$ cat config.mk
export PLATFORM = ihp-sg13g2
export DESIGN_NAME = uart_echo_scheduler_flat
export DESIGN_NICKNAME = d
export VERILOG_FILES = /design/src/rtl/uart_echo_if.sv /design/src/rtl/uart_echo_scheduler.sv /design/src/flat_wrapper.sv
export SDC_FILE = /design/constraint.sdc
export NUM_CORES = 1
export LEC_CHECK = 0
export BUFFER_PORTS_ARGS = -buffer_cell sg13g2_buf_4
export CAP_MARGIN = 10
export CORE_ASPECT_RATIO = 0.8
export CORE_MARGIN = 30
export CORE_UTILIZATION = 25
export CTS_CLUSTER_SIZE = 4
export DETAILED_ROUTE_END_ITERATION = 8
export PLACE_DENSITY = 0.48
export SLEW_MARGIN = 15
export SYNTH_ARGS = -nofsm -noshare
export SYNTH_HDL_FRONTEND = slang
export SYNTH_SLANG_ARGS = --single-unit
export TNS_END_PERCENT = 100
$ cat constraint.sdc
create_clock -name clk -period 1.6 [get_ports clk]
set_input_delay 0.16 -clock clk [delete_from_list [all_inputs] [get_ports clk]]
set_output_delay 0.16 -clock clk [all_outputs]
set_load 0.05 [all_outputs]
$ cat src/rtl/uart_echo_if.sv
// Signal bundle between the echo scheduler and its environment
// (UART receiver on one side, UART transmitter on the other).
interface uart_echo_if #(
  parameter int DATA_BITS  = 8,
  parameter int FIFO_DEPTH = 8
);
  localparam int CW = $clog2(FIFO_DEPTH + 1);

  // Handshake rules:
  // - rx_data_valid is a one-cycle strobe with no backpressure; rx_data is valid with it.
  // - tx_en is a one-cycle launch pulse; tx_data is valid from tx_en until the next launch.
  // - The transmitter acknowledges by raising tx_busy and holding it for the whole frame.
  logic                 rx_data_valid;
  logic [DATA_BITS-1:0] rx_data;
  logic                 cfg_bypass;
  logic                 tx_busy;
  logic                 overflow_clr;
  logic                 tx_en;
  logic [DATA_BITS-1:0] tx_data;
  logic [CW-1:0]        fifo_count;
  logic                 overflow;
  logic                 ack_err;
  logic [1:0]           state_dbg;

  modport master (
    input  rx_data_valid, rx_data, cfg_bypass, tx_busy, overflow_clr,
    output tx_en, tx_data, fifo_count, overflow, ack_err, state_dbg
  );

  modport slave (
    output rx_data_valid, rx_data, cfg_bypass, tx_busy, overflow_clr,
    input  tx_en, tx_data, fifo_count, overflow, ack_err, state_dbg
  );
endinterface

$ cat src/rtl/uart_echo_scheduler.sv
// Buffers received bytes, optionally increments them, and launches them one at a
// time into the UART transmitter with a busy-based acknowledge and timeout.
module uart_echo_scheduler #(
  parameter int DATA_BITS   = 8,
  parameter int FIFO_DEPTH  = 8,
  parameter int ACK_TIMEOUT = 16
) (
  input logic        clk,
  input logic        rst_n,
  uart_echo_if.master bus
);
  localparam int PW = $clog2(FIFO_DEPTH);
  localparam int CW = $clog2(FIFO_DEPTH + 1);
  localparam int TW = $clog2(ACK_TIMEOUT);
  localparam logic [CW-1:0]        FULL_COUNT = CW'(FIFO_DEPTH);
  localparam logic [CW-1:0]        COUNT_ONE  = CW'(1);
  localparam logic [PW-1:0]        PTR_ONE    = PW'(1);
  localparam logic [TW-1:0]        TIMER_ONE  = TW'(1);
  // The timer increments on the edge that sees it equal to TIMER_LAST, which is
  // the edge where it "reaches" ACK_TIMEOUT-1.
  localparam logic [TW-1:0]        TIMER_LAST = TW'(ACK_TIMEOUT - 2);
  localparam logic [DATA_BITS-1:0] DATA_ONE   = DATA_BITS'(1);

  typedef enum logic [1:0] {
    IDLE      = 2'd0,
    WAIT_ACK  = 2'd1,
    WAIT_DONE = 2'd2
  } state_t;

  state_t               state, state_nxt;
  logic [DATA_BITS-1:0] mem [FIFO_DEPTH];
  logic [PW-1:0]        wr_ptr, rd_ptr;
  logic [CW-1:0]        count;
  logic [TW-1:0]        timer;
  logic                 launch, timeout, full, push_ok, drop;
  logic [DATA_BITS-1:0] head;
  logic                 tx_en_q, overflow_q, ack_err_q;
  logic [DATA_BITS-1:0] tx_data_q;

  assign full    = (count == FULL_COUNT);
  assign push_ok = bus.rx_data_valid && (!full || launch);
  assign drop    = bus.rx_data_valid && full && !launch;
  assign head    = mem[rd_ptr];

  always_ff @(posedge clk or negedge rst_n) begin
    if (!rst_n) state <= IDLE;
    else        state <= state_nxt;
  end

  always_comb begin
    state_nxt = state;
    launch    = 1'b0;
    timeout   = 1'b0;
    case (state)
      IDLE: begin
        if (count != '0 && !bus.tx_busy) begin
          launch    = 1'b1;
          state_nxt = WAIT_ACK;
        end
      end
      WAIT_ACK: begin
        if (bus.tx_busy) begin
          state_nxt = WAIT_DONE;
        end else if (timer == TIMER_LAST) begin
          timeout   = 1'b1;
          state_nxt = IDLE;
        end
      end
      WAIT_DONE: begin
        if (!bus.tx_busy) state_nxt = IDLE;
      end
      default: state_nxt = IDLE;
    endcase
  end

  // Storage carries no reset; emptiness is tracked by the pointers and count.
  always_ff @(posedge clk) begin
    if (push_ok) mem[wr_ptr] <= bus.rx_data;
  end

  always_ff @(posedge clk or negedge rst_n) begin
    if (!rst_n) begin
      wr_ptr     <= '0;
      rd_ptr     <= '0;
      count      <= '0;
      timer      <= '0;
      tx_en_q    <= 1'b0;
      tx_data_q  <= '0;
      ack_err_q  <= 1'b0;
      overflow_q <= 1'b0;
    end else begin
      tx_en_q   <= launch;
      ack_err_q <= timeout;
      if (launch) begin
        rd_ptr    <= rd_ptr + PTR_ONE;
        tx_data_q <= bus.cfg_bypass ? head : head + DATA_ONE;
        timer     <= '0;
      end else if (state == WAIT_ACK && !bus.tx_busy) begin
        timer <= timeout ? '0 : timer + TIMER_ONE;
      end
      if (push_ok) wr_ptr <= wr_ptr + PTR_ONE;
      case ({push_ok, launch})
        2'b10:   count <= count + COUNT_ONE;
        2'b01:   count <= count - COUNT_ONE;
        default: count <= count;
      endcase
      // A drop in the same cycle as a clear keeps the flag set.
      if (drop)                  overflow_q <= 1'b1;
      else if (bus.overflow_clr) overflow_q <= 1'b0;
    end
  end

  assign bus.tx_en      = tx_en_q;
  assign bus.tx_data    = tx_data_q;
  assign bus.fifo_count = count;
  assign bus.overflow   = overflow_q;
  assign bus.ack_err    = ack_err_q;
  assign bus.state_dbg  = state;
endmodule

$ cat src/flat_wrapper.sv
// flat-port wrapper written by rule: the top's interface ports become plain ports
module uart_echo_scheduler_flat 
#(
  parameter int DATA_BITS   = 8,
  parameter int FIFO_DEPTH  = 8,
  parameter int ACK_TIMEOUT = 16
)
  (clk, rst_n, bus_rx_data_valid, bus_rx_data, bus_cfg_bypass, bus_tx_busy, bus_overflow_clr, bus_tx_en, bus_tx_data, bus_fifo_count, bus_overflow, bus_ack_err, bus_state_dbg);
  uart_echo_if #(.DATA_BITS(DATA_BITS), .FIFO_DEPTH(FIFO_DEPTH)) bus_i ();
  input logic clk;
  input logic rst_n;
  input wire logic [$bits(bus_i.rx_data_valid)-1:0] bus_rx_data_valid;
  input wire logic [$bits(bus_i.rx_data)-1:0] bus_rx_data;
  input wire logic [$bits(bus_i.cfg_bypass)-1:0] bus_cfg_bypass;
  input wire logic [$bits(bus_i.tx_busy)-1:0] bus_tx_busy;
  input wire logic [$bits(bus_i.overflow_clr)-1:0] bus_overflow_clr;
  output wire logic [$bits(bus_i.tx_en)-1:0] bus_tx_en;
  output wire logic [$bits(bus_i.tx_data)-1:0] bus_tx_data;
  output wire logic [$bits(bus_i.fifo_count)-1:0] bus_fifo_count;
  output wire logic [$bits(bus_i.overflow)-1:0] bus_overflow;
  output wire logic [$bits(bus_i.ack_err)-1:0] bus_ack_err;
  output wire logic [$bits(bus_i.state_dbg)-1:0] bus_state_dbg;
  assign bus_i.rx_data_valid = bus_rx_data_valid;
  assign bus_i.rx_data = bus_rx_data;
  assign bus_i.cfg_bypass = bus_cfg_bypass;
  assign bus_i.tx_busy = bus_tx_busy;
  assign bus_i.overflow_clr = bus_overflow_clr;
  assign bus_tx_en = bus_i.tx_en;
  assign bus_tx_data = bus_i.tx_data;
  assign bus_fifo_count = bus_i.fifo_count;
  assign bus_overflow = bus_i.overflow;
  assign bus_ack_err = bus_i.ack_err;
  assign bus_state_dbg = bus_i.state_dbg;
  uart_echo_scheduler #(.DATA_BITS(DATA_BITS), .FIFO_DEPTH(FIFO_DEPTH), .ACK_TIMEOUT(ACK_TIMEOUT)) u_core (.clk(clk), .rst_n(rst_n), .bus(bus_i));
endmodule
==> impl_metrics.csv, run 1 <==
group,metric,value,unit
worst_setup_path,critPathRequiredTime,1.77,ns
drt,wl_metal4,55,um
drt,wl_metal3,6370,um
drt,drc,0,
logic_synthesis,syn_area,7870,um^2
global_route,grt_use_total,0.0339,
floorplan,core-area,30600,um^2
worst_setup_path,reg2reg_slack,0.14,ns
timing,min_period,1.46,ns
drt,first_pass_iters,6,
placed_design,place_area,8730,um^2
logic_synthesis,syn-instance-count,326,
timing,setup_viol,0,
drt,detail-route-antenna-nets,0,
worst_setup_path,crit_type,"reg2reg",
min_path,hp-class,"in2async",
logic_synthesis,synth.avg_cell_area,24.1,um^2
global_route,grt_pass1_vias,2855,
worst_setup_path,reg2regPathDepth,6,
status,violations,"max-fanout violations",
placed_design,dpl.hpwl,10200,um
drt,vias,2651,
timing,drv_fanout,1,
worst_setup_path,start_kind,"flop",
pwr,finalPower,0.0103,W
clock_network,clk_latency,0.30,ns
logic_synthesis,synth_cell_types,33,
global_route,grt_max_degree,17,
timing,grt_setup_unrepaired,"no",
placed_design,place_congestion,0.460,
drt,wl_per_cell,30.4,um
timing,slew_headroom,0.886,
timing,hold_viol_final,0,
worst_setup_path,r2r-end,"u_core.mem[2][0]$_DFFE_PP_",
final_layout,n_antenna_cell,0,
drt,detail_route.vias_per_cell,5.87,
final_layout,syn_to_final_growth,21.0,%
timing,tightestPinTransition,0.285,ns
worst_setup_path,r2r_start,"u_core.bus.state_dbg[1]$_DFFE_PN0P_",
flow_run,cap_violations,0,
floorplan,die_x,258,um
worst_setup_path,crit_slowest_cell,"nand2_2",
timing,slew_violations,0,
clock_network,clock-sinks,91,
logic_synthesis,ys_seq_elements,91,
timing,max_freq,0.683,GHz
drt,drt-initial-drc-count,86,
drt,routed_wl,13800,um
worst_setup_path,crit_arrival,1.64,ns
timing,final.period_utilization,0.915,
final_layout,fin_area,9520,um^2
clock_network,cts-root-buf,"buf_8",
clock_network,cts_tree,"done",
placed_design,portBuffers,30,
worst_setup_path,crit_path_cell_trace,"or3_1 -> nand3_1 -> and2_1 -> nor2b_2 -> nand2_2 -> mux2_1",
clock_network,path_clk_slew,0.03,ns
floorplan,dieArea,56500,um^2
logic_synthesis,synth_warnings,1,
floorplan,tap_cells,0,
floorplan,initial_utilization,0.257,
final_layout,fin_util,0.311,
logic_synthesis,synth-seq-area-share,0.567,
pwr,peakVddDrop,0.0121,V
status,outcome,"finished, violations left",
global_route,grt_pass1_wl,20800,um
worst_setup_path,cpPeakStageDelay,0.25,ns
global_route,globalRoute.totalOverflow,0,
pwr,cellLeakagePower,1380,nW
clock_network,cts_made_buffers,17,
floorplan,die_h,219,um
final_layout,drive_above_1_share,0.148,
clock_network,cts_setup_buffers,0,
worst_setup_path,cp-end-kind,"flop",
floorplan,fp-row-count,41,
pwr,power.density,1080,nW/um^2
clock_network,clk_path_buf_depth,2,
timing,fin_hold_ws,0.0685,ns
floorplan,top_level_ports,31,
final_layout,nets,463,
timing,finalClockSkew,0.00598,ns
global_route,antenna_found_initial,0,
drt,wl_metal2,7340,um
clock_network,htreeDepth,4,
timing,setup_tns,0,ns
worst_setup_path,crit_fanout,8,
-- stage by stage --
| stage | std cells | setup slack, ns |
|---|---|---|
| 3_3_place_gp | 429 | 0.145 |
| 2_1_floorplan | 389 | 0.199 |
| 6_report | 452 | 0.136 |
| 3_5_place_dp | 429 | 0.125 |
| 4_1_cts | 451 | 0.0993 |
| 5_1_grt | 452 | 0.00286 |
-- sequential cells by signal, indices dropped and copies added (netlist names) --
register               cells
u_core.rd_ptr              3
u_core.bus.tx_en           1
u_core.bus.tx_data         8
u_core.wr_ptr              3
u_core.timer               4
u_core.bus.overflow        1
u_core.bus.ack_err         1
u_core.mem                64
u_core.bus.state_dbg       2
u_core.bus.fifo_count      4
-- Yosys cell counts (all sizes together) --
cell type  instances  area (um^2)
nor2               7         50.8
a221oi             1         14.5
nor3               8         72.6
or4                1         16.3
nand3             13          118
xnor2             13          189
a21oi              6         54.4
xor2               2         29.0
tiehi              1         7.26
or2                1         9.07
mux2              71         1290
buf               16          279
nand3b             1         12.7
and3               2         25.4
o21ai             16          145
nand2b             7         63.5
or3                1         12.7
and2               2         18.1
nor4               4         65.3
mux4              14          533
nand4             10          109
nand2             21          167
inv               10         54.4
dfrbpq            91         4460
nor2b              5         49.0
a21o               2         25.4
-- final cells by class --
| class | count | area (um^2) |
|---|---|---|
| repair buffers | 57 | 697 |
| fillers | 1986 | 21100 |
| multi-input cells | 208 | 3070 |
| clock inverters | 5 | 27.2 |
| tie cells | 64 | 464 |
| flip-flops and latches | 91 | 4460 |
| clock buffers | 17 | 749 |
| inverters | 10 | 54.4 |
-- where the power goes --
part / switching [W] / internal [W]
clock network: 0.000698 / 0.00150
logic: 0.00138 / 0.00163
registers: 0.000503 / 0.00457
total: 0.00258 / 0.00770
-- worst max-delay path by stage --
stage,startpoint,to,slack (ns),depth (start not counted)
global placement,u_core.bus.state_dbg[1]$_DFFE_PN0P_,u_core.mem[2][1]$_DFFE_PP_,0.14,6
CTS,u_core.bus.state_dbg[1]$_DFFE_PN0P_,u_core.mem[2][7]$_DFFE_PP_,0.1,6
global route,u_core.bus.state_dbg[1]$_DFFE_PN0P_,u_core.mem[2][7]$_DFFE_PP_,0.003,6
floorplan,u_core.bus.fifo_count[0]$_DFFE_PN0P_,u_core.mem[3][0]$_DFFE_PP_,0.20,9
finish,u_core.bus.state_dbg[1]$_DFFE_PN0P_,u_core.mem[2][0]$_DFFE_PP_,0.14,6
detailed placement,u_core.bus.state_dbg[1]$_DFFE_PN0P_,u_core.mem[2][7]$_DFFE_PP_,0.13,6
-- cells by family after synthesis --
family                    count (synthesis)  synth area share
other                                     1          0.000922
DFF                                      91             0.567
AOI/OAI and AO/OA                        25            0.0304
muxes                                    85             0.232
xor gates and xnor gates                 15            0.0277
buffers and inverters                    26            0.0424
and+or+nand+nor                          83             0.100
-- placed cells by master, fill, tap and decap left out, drive strengths merged, types with 6 or more instances in the layout --
cell type | synthesis | layout
nand4 | 10 | 10
buf | 16 | 73
nand2 | 21 | 21
tiehi | 1 | 64
nand3 | 13 | 13
nor3 | 8 | 8
nand2b | 7 | 7
dfrbpq | 91 | 91
xnor2 | 13 | 13
inv | 10 | 15
mux4 | 14 | 14
nor2 | 7 | 7
o21ai | 16 | 16
a21oi | 6 | 6
mux2 | 71 | 71
-- timing repair --
action,in CTS,in global routing
hold buffers,0,1
hold endpoints to repair,0,1
gates resized for setup,0,1
setup endpoints to repair,0,1
-- metal layers --
layer	vias to the layer above	global-route usage	share of wire
Metal5	-	0	0
Metal4	0	0	0.0040
Metal3	20	0.0589	0.46
Metal2	1183	0.0784	0.53
Metal1	1448	-	-
-- worst max-delay path: cells and delay by family, from the launching register on --
kind / cells / cell delay, ns
mux: 1 / 0.20
flops: 1 / 0.22
simple gates: 5 / 0.94
(Power assumes the default switching activity.)
==> run 2: changes to the inputs <==
--- a/config.mk
+++ b/config.mk
@@ -9,10 +9,10 @@
 export CAP_MARGIN = 10
 export CORE_ASPECT_RATIO = 0.8
 export CORE_MARGIN = 30
-export CORE_UTILIZATION = 25
+export CORE_UTILIZATION = 40
 export CTS_CLUSTER_SIZE = 4
 export DETAILED_ROUTE_END_ITERATION = 8
-export PLACE_DENSITY = 0.48
+export PLACE_DENSITY = 0.66
 export SLEW_MARGIN = 15
 export SYNTH_ARGS = -nofsm -noshare
 export SYNTH_HDL_FRONTEND = slang
==> run 2 against run 1 <==
The run still ends with max-fanout violations unresolved; utilization increased by 18 points; routed wire length down 5.9%; combinational power is 2% higher; critical path depth is 1 higher; sequential share of layout area shrank 0.16 points; worst hold slack got worse by 0.0039 ns; non-clock buffer count increased by 8; final cell count increased by 1.8%; die area fell by 29%; global-route usage rose by 1.1 points; highest routed layer is now Metal5.
==> impl_metrics.csv, run 2 (synthesized netlist as in run 1, its figures left out) <==
group,metric,value,unit
floorplan,initial_utilization,0.403,
drt,wl_metal4,187,um
worst_setup_path,cp-end-kind,"flop",
flow_run,cap_violations,0,
drt,drc,0,
drt,wl_per_cell,28.2,um
status,outcome,"finished, violations left",
global_route,grt_pass1_vias,3044,
clock_network,path_clk_slew,0.03,ns
clock_network,clk_latency,0.30,ns
final_layout,largest_reg_flops,64,
floorplan,die_h,185,um
drt,vias,2797,
final_layout,syn_to_final_growth,21.4,%
worst_setup_path,crit_arrival,1.68,ns
pwr,clockPowerShare,0.214,
drt,drt-initial-drc-count,97,
clock_network,cts_made_buffers,17,
floorplan,tap_cells,0,
worst_setup_path,critPathRequiredTime,1.78,ns
global_route,antenna_found_initial,0,
pwr,p_sw_frac,0.250,
worst_setup_path,crit_fanout,8,
clock_network,cts-root-buf,"buf_8",
drt,detail-route-antenna-nets,0,
drt,top_layer,"Metal5",
final_layout,drive_above_1_share,0.143,
drt,wl_metal3,6640,um
timing,min_period,1.50,ns
placed_design,place_area,8750,um^2
pwr,p_comb_frac,0.298,
final_layout,nets,471,
clock_network,clock-sinks,91,
worst_setup_path,start_kind,"flop",
floorplan,fp-row-count,33,
global_route,grt_max_degree,17,
floorplan,die_x,217,um
status,violations,"max-fanout violations",
timing,hold_viol_final,0,
global_route,grt_use_total,0.0454,
final_layout,mostFrequentLayoutCells,"dfrbpq_1 (90), mux2_1 (70), tiehi (64)",
timing,final.period_utilization,0.937,
final_layout,fin_area,9560,um^2
floorplan,core-area,19500,um^2
pwr,cellLeakagePower,690,nW
timing,slew_headroom,0.851,
pwr,peakVddDrop,0.00552,V
clock_network,clk_path_buf_depth,2,
worst_setup_path,crit_type,"reg2reg",
global_route,grt_pass1_wl,20500,um
final_layout,n_antenna_cell,0,
placed_design,place_congestion,0.510,
drt,first_pass_iters,5,
placed_design,portBuffers,30,
pwr,intPower,0.00770,W
timing,tightestPinTransition,0.373,ns
timing,finalClockSkew,0.00698,ns
global_route,globalRoute.totalOverflow,0,
floorplan,top_level_ports,31,
drt,routed_wl,13000,um
placed_design,dpl.hpwl,9740,um
min_path,hp-class,"in2reg",
timing,grt_setup_unrepaired,"no",
final_layout,largest_register,"u_core.mem",
placed_design,dp_cells,437,
clock_network,htreeDepth,4,
floorplan,dieArea,40200,um^2
final_layout,layout_commonest_cell,"dfrbpq_1",
final_layout,instances_no_fill,460,
pwr,power_frac_seq,0.488,
drt,detail_route.vias_per_cell,6.08,
pwr,finalPower,0.0103,W
timing,fin_hold_ws,0.0646,ns
timing,max_freq,0.667,GHz
timing,drv_fanout,1,
timing,setup_tns,0,ns
drt,wl_metal2,6120,um
timing,slew_violations,0,
pwr,power.switching,0.00257,W
clock_network,cts_tree,"done",
pwr,power.density,1070,nW/um^2
timing,setup_viol,0,
[run 2: worst max-delay path, stage by stage (launching register included)]
cell,delay [ns]
dfrbpq_1,0.17
or3_1,0.16
nand3_1,0.07
and2_1,0.12
buf_1,0.17
nand3_1,0.37
buf_8,0.18
mux2_1,0.14
[run 2: worst paths after layout]
path	slack (ns)	endpoint	from	depth (start not counted)
min reg2reg	0.28	u_core.bus.tx_data[1]$_DFFE_PN0P_	u_core.bus.tx_data[1]$_DFFE_PN0P_	2
max in group asynchronous	1.23	u_core.rd_ptr[0]$_DFFE_PN0P_	rst_n	2
max reg2reg	0.10	u_core.mem[4][4]$_DFFE_PP_	u_core.bus.state_dbg[1]$_DFFE_PN0P_	7
min	0.06	u_core.bus.overflow$_DFFE_PN0P_	bus_overflow_clr	3
max	0.10	u_core.mem[4][4]$_DFFE_PP_	u_core.bus.state_dbg[1]$_DFFE_PN0P_	7
min in group asynchronous	0.07	u_core.bus.fifo_count[3]$_DFFE_PN0P_	rst_n	1
[run 2: timing repair]
item	CTS	global route
resized for setup	0	3
endpoints found under the setup margin	0	20
hold buffers	0	0
hold endpoints to repair	0	0
setup buffers	0	1
[run 2: layer usage]
layer,up-vias,GRT usage
Metal3,53,0.0843
Metal4,6,0
Metal1,1469,-
Metal2,1269,0.0985
Metal5,-,0
[run 2: through the flow]
stage	setup slack, ns	utilization
4_1_cts	0.0526	0.488
2_1_floorplan	0.199	-
3_5_place_dp	0.0464	0.449
6_report	0.101	0.490
5_1_grt	0.00649	0.490
3_3_place_gp	0.0352	0.449
[run 2: layout make-up]
class	count	area (um^2)
multi-input combinational	208	3080
inverter	10	54.4
fill	1076	9960
clock inverter	5	27.2
timing repair buffer	65	722
sequential	91	4460
tie	64	464
clock buffer	17	749
[run 2: power groups by stage]
stage	clock network [W]	registers (W)	logic, W
after global placement	0	0.00501	0.00302
after global routing	0.00232	0.00509	0.00332
after floorplan	0	0.00516	0.00220
final	0.00220	0.00500	0.00306
after detailed placement	0	0.00504	0.00306
after CTS	0.00223	0.00501	0.00309
==> run 3: changes to the inputs <==
--- a/config.mk
+++ b/config.mk
@@ -5,7 +5,7 @@
 export SDC_FILE = /design/constraint.sdc
 export NUM_CORES = 1
 export LEC_CHECK = 0
-export BUFFER_PORTS_ARGS = -buffer_cell sg13g2_buf_4
+export BUFFER_PORTS_ARGS = -buffer_cell sg13g2_buf_2
 export CAP_MARGIN = 10
 export CORE_ASPECT_RATIO = 0.8
 export CORE_MARGIN = 30
==> run 3 against run 2 <==
The run still ends with max-fanout violations unresolved; clock power about the same; flip-flop and latch count unchanged; sequential share of layout area rose by 0.67 points; largest cell class unchanged; largest power group unchanged.
==> impl_metrics.csv, run 3 (synthesized netlist as in run 1, its figures left out) <==
group,metric,value,unit
min_path,hp-class,"in2reg",
final_layout,register_area,4460,um^2
timing,hold_viol_final,0,
status,outcome,"finished, violations left",
final_layout,layout_commonest_cell,"dfrbpq_1",
worst_setup_path,reg2regPathDepth,7,
global_route,globalRoute.totalOverflow,0,
worst_setup_path,cpPeakStageDelay,0.24,ns
floorplan,initial_utilization,0.403,
floorplan,tap_cells,0,
worst_setup_path,crit_arrival,1.64,ns
drt,drt-initial-drc-count,103,
floorplan,fp-row-count,33,
timing,fin_hold_ws,0.0382,ns
worst_setup_path,crit_type,"reg2reg",
drt,routed_wl,13500,um
timing,grt_setup_unrepaired,"no",
drt,detail_route.vias_per_cell,6.11,
final_layout,syn_to_final_growth,19.7,%
global_route,grt_util_metal2,0.101,
worst_setup_path,start_kind,"flop",
placed_design,dpl.hpwl,10200,um
final_layout,drive_above_1_share,0.146,
clock_network,clk_path_buf_depth,2,
clock_network,htreeDepth,4,
worst_setup_path,path_buf_inv,1,
floorplan,die_x,217,um
worst_setup_path,reg2reg_slack,0.13,ns
worst_setup_path,crit_path_cell_trace,"nor3_1 -> nand3_1 -> and2_1 -> nor2b_2 -> nand2_2 -> buf_1 -> mux2_1",
timing,drv_fanout,1,
clock_network,path_clk_slew,0.03,ns
flow_run,cap_violations,0,
clock_network,cts_made_buffers,17,
clock_network,clk_latency,0.30,ns
final_layout,mostFrequentLayoutCells,"dfrbpq_1 (91), mux2_1 (70), tiehi (64)",
timing,finalClockSkew,0.00955,ns
worst_setup_path,cp-end-kind,"flop",
timing,max_freq,0.680,GHz
global_route,grt_pass1_wl,21100,um
timing,min_period,1.47,ns
final_layout,largest_register,"u_core.mem",
timing,slew_headroom,0.900,
final_layout,fin_area,9420,um^2
global_route,grt.metal4_usage,0,
global_route,grt_use_total,0.0465,
placed_design,place_area,8630,um^2
final_layout,n_antenna_cell,0,
pwr,power.density,1090,nW/um^2
placed_design,portBuffers,30,
worst_setup_path,crit_cells,7,
floorplan,dieArea,40200,um^2
drt,first_pass_iters,4,
drt,vias,2806,
placed_design,place_congestion,0.513,
worst_setup_path,crit_fanout,8,
final_layout,largest_reg_flops,64,
timing,setup_tns,0,ns
final_layout,multiInputGateArea,3070,um^2
final_layout,nFillCells,1084,
clock_network,cts_tree,"done",
global_route,metal3_usage,0.0863,
worst_setup_path,r2r_start,"u_core.bus.fifo_count[2]$_DFFE_PN0P_",
worst_setup_path,crit_end,"u_core.mem[1][5]$_DFFE_PP_",
global_route,top_usage_layer,"Metal2",
floorplan,core-area,19500,um^2
drt,detail-route-antenna-nets,0,
drt,drc,0,
min_path,min_path_cells,2,
worst_setup_path,startpoint,"u_core.bus.fifo_count[2]$_DFFE_PN0P_",
clock_network,clock-sinks,91,
timing,slew_violations,0,
worst_setup_path,crit_slowest_cell,"dfrbpq_1",
clock_network,cts_hold_buf,0,
pwr,cellLeakagePower,696,nW
worst_setup_path,r2r-end,"u_core.mem[1][5]$_DFFE_PP_",
timing,tightestPinTransition,0.252,ns
timing,final.period_utilization,0.920,
final_layout,nets,470,
clock_network,cts-root-buf,"buf_8",
global_route,grt_max_degree,17,
floorplan,top_level_ports,31,
global_route,antenna_found_initial,0,
worst_setup_path,critPathRequiredTime,1.77,ns
worst_setup_path,critical_path.top_delay_family,"simple AND/OR/NAND/NOR gates",
timing,setup_viol,0,
pwr,peakVddDrop,0.0133,V
floorplan,die_h,185,um
drt,wl_per_cell,29.3,um
global_route,grt_pass1_vias,3100,
status,violations,"max-fanout violations",
-- run 3: per-layer routing --
layer | wire length, um | part of all wire
Metal2 | 6280 | 0.47
Metal3 | 6920 | 0.51
Metal4 | 259 | 0.019
Metal5 | 0 | 0
-- run 3: worst min-delay path by stage --
| stage | startpoint | endpoint | slack [ns] |
|---|---|---|---|
| after detailed placement | u_core.bus.tx_data[0]$_DFFE_PN0P_ | u_core.bus.tx_data[0]$_DFFE_PN0P_ | 0.28 |
| after global routing | bus_tx_busy | u_core.bus.state_dbg[1]$_DFFE_PN0P_ | 0.03 |
| after floorplan | bus_tx_busy | u_core.bus.state_dbg[1]$_DFFE_PN0P_ | 0.25 |
| after global placement | u_core.bus.tx_data[1]$_DFFE_PN0P_ | u_core.bus.tx_data[1]$_DFFE_PN0P_ | 0.27 |
| final | bus_tx_busy | u_core.bus.state_dbg[1]$_DFFE_PN0P_ | 0.04 |
| after CTS | bus_tx_busy | u_core.bus.state_dbg[1]$_DFFE_PN0P_ | 0.01 |
-- run 3: final cells by class --
class                           count  area share
Sequential cell                    91       0.473
Multi-Input combinational cell    208       0.326
Clock buffer                       17      0.0796
Timing Repair Buffer               64      0.0626
Tie cell                           64      0.0493
Inverter                           10     0.00597
Clock inverter                      5     0.00289
-- run 3: per-stage QoR --
stage               cells  power (W)   util  setup WS, ns
floorplan             389    0.00736      -         0.199
global placement      437    0.00803  0.442         0.134
detailed placement    437    0.00809  0.442         0.108
CTS                   459     0.0103  0.482        0.0692
global route          459     0.0107  0.482        0.0291
finish                459     0.0103  0.482         0.128
-- run 3: power by group --
part,switching (W),internal (W)
clock,0.000689,0.00150
sequential,0.000491,0.00457
combinational,0.00140,0.00160
total,0.00258,0.00767
-- run 3: what timing repair did --
action / 4_1_cts / 5_1_grt
gates resized for setup: 0 / 4
setup buffers: 0 / 0
setup endpoints to repair: 0 / 14
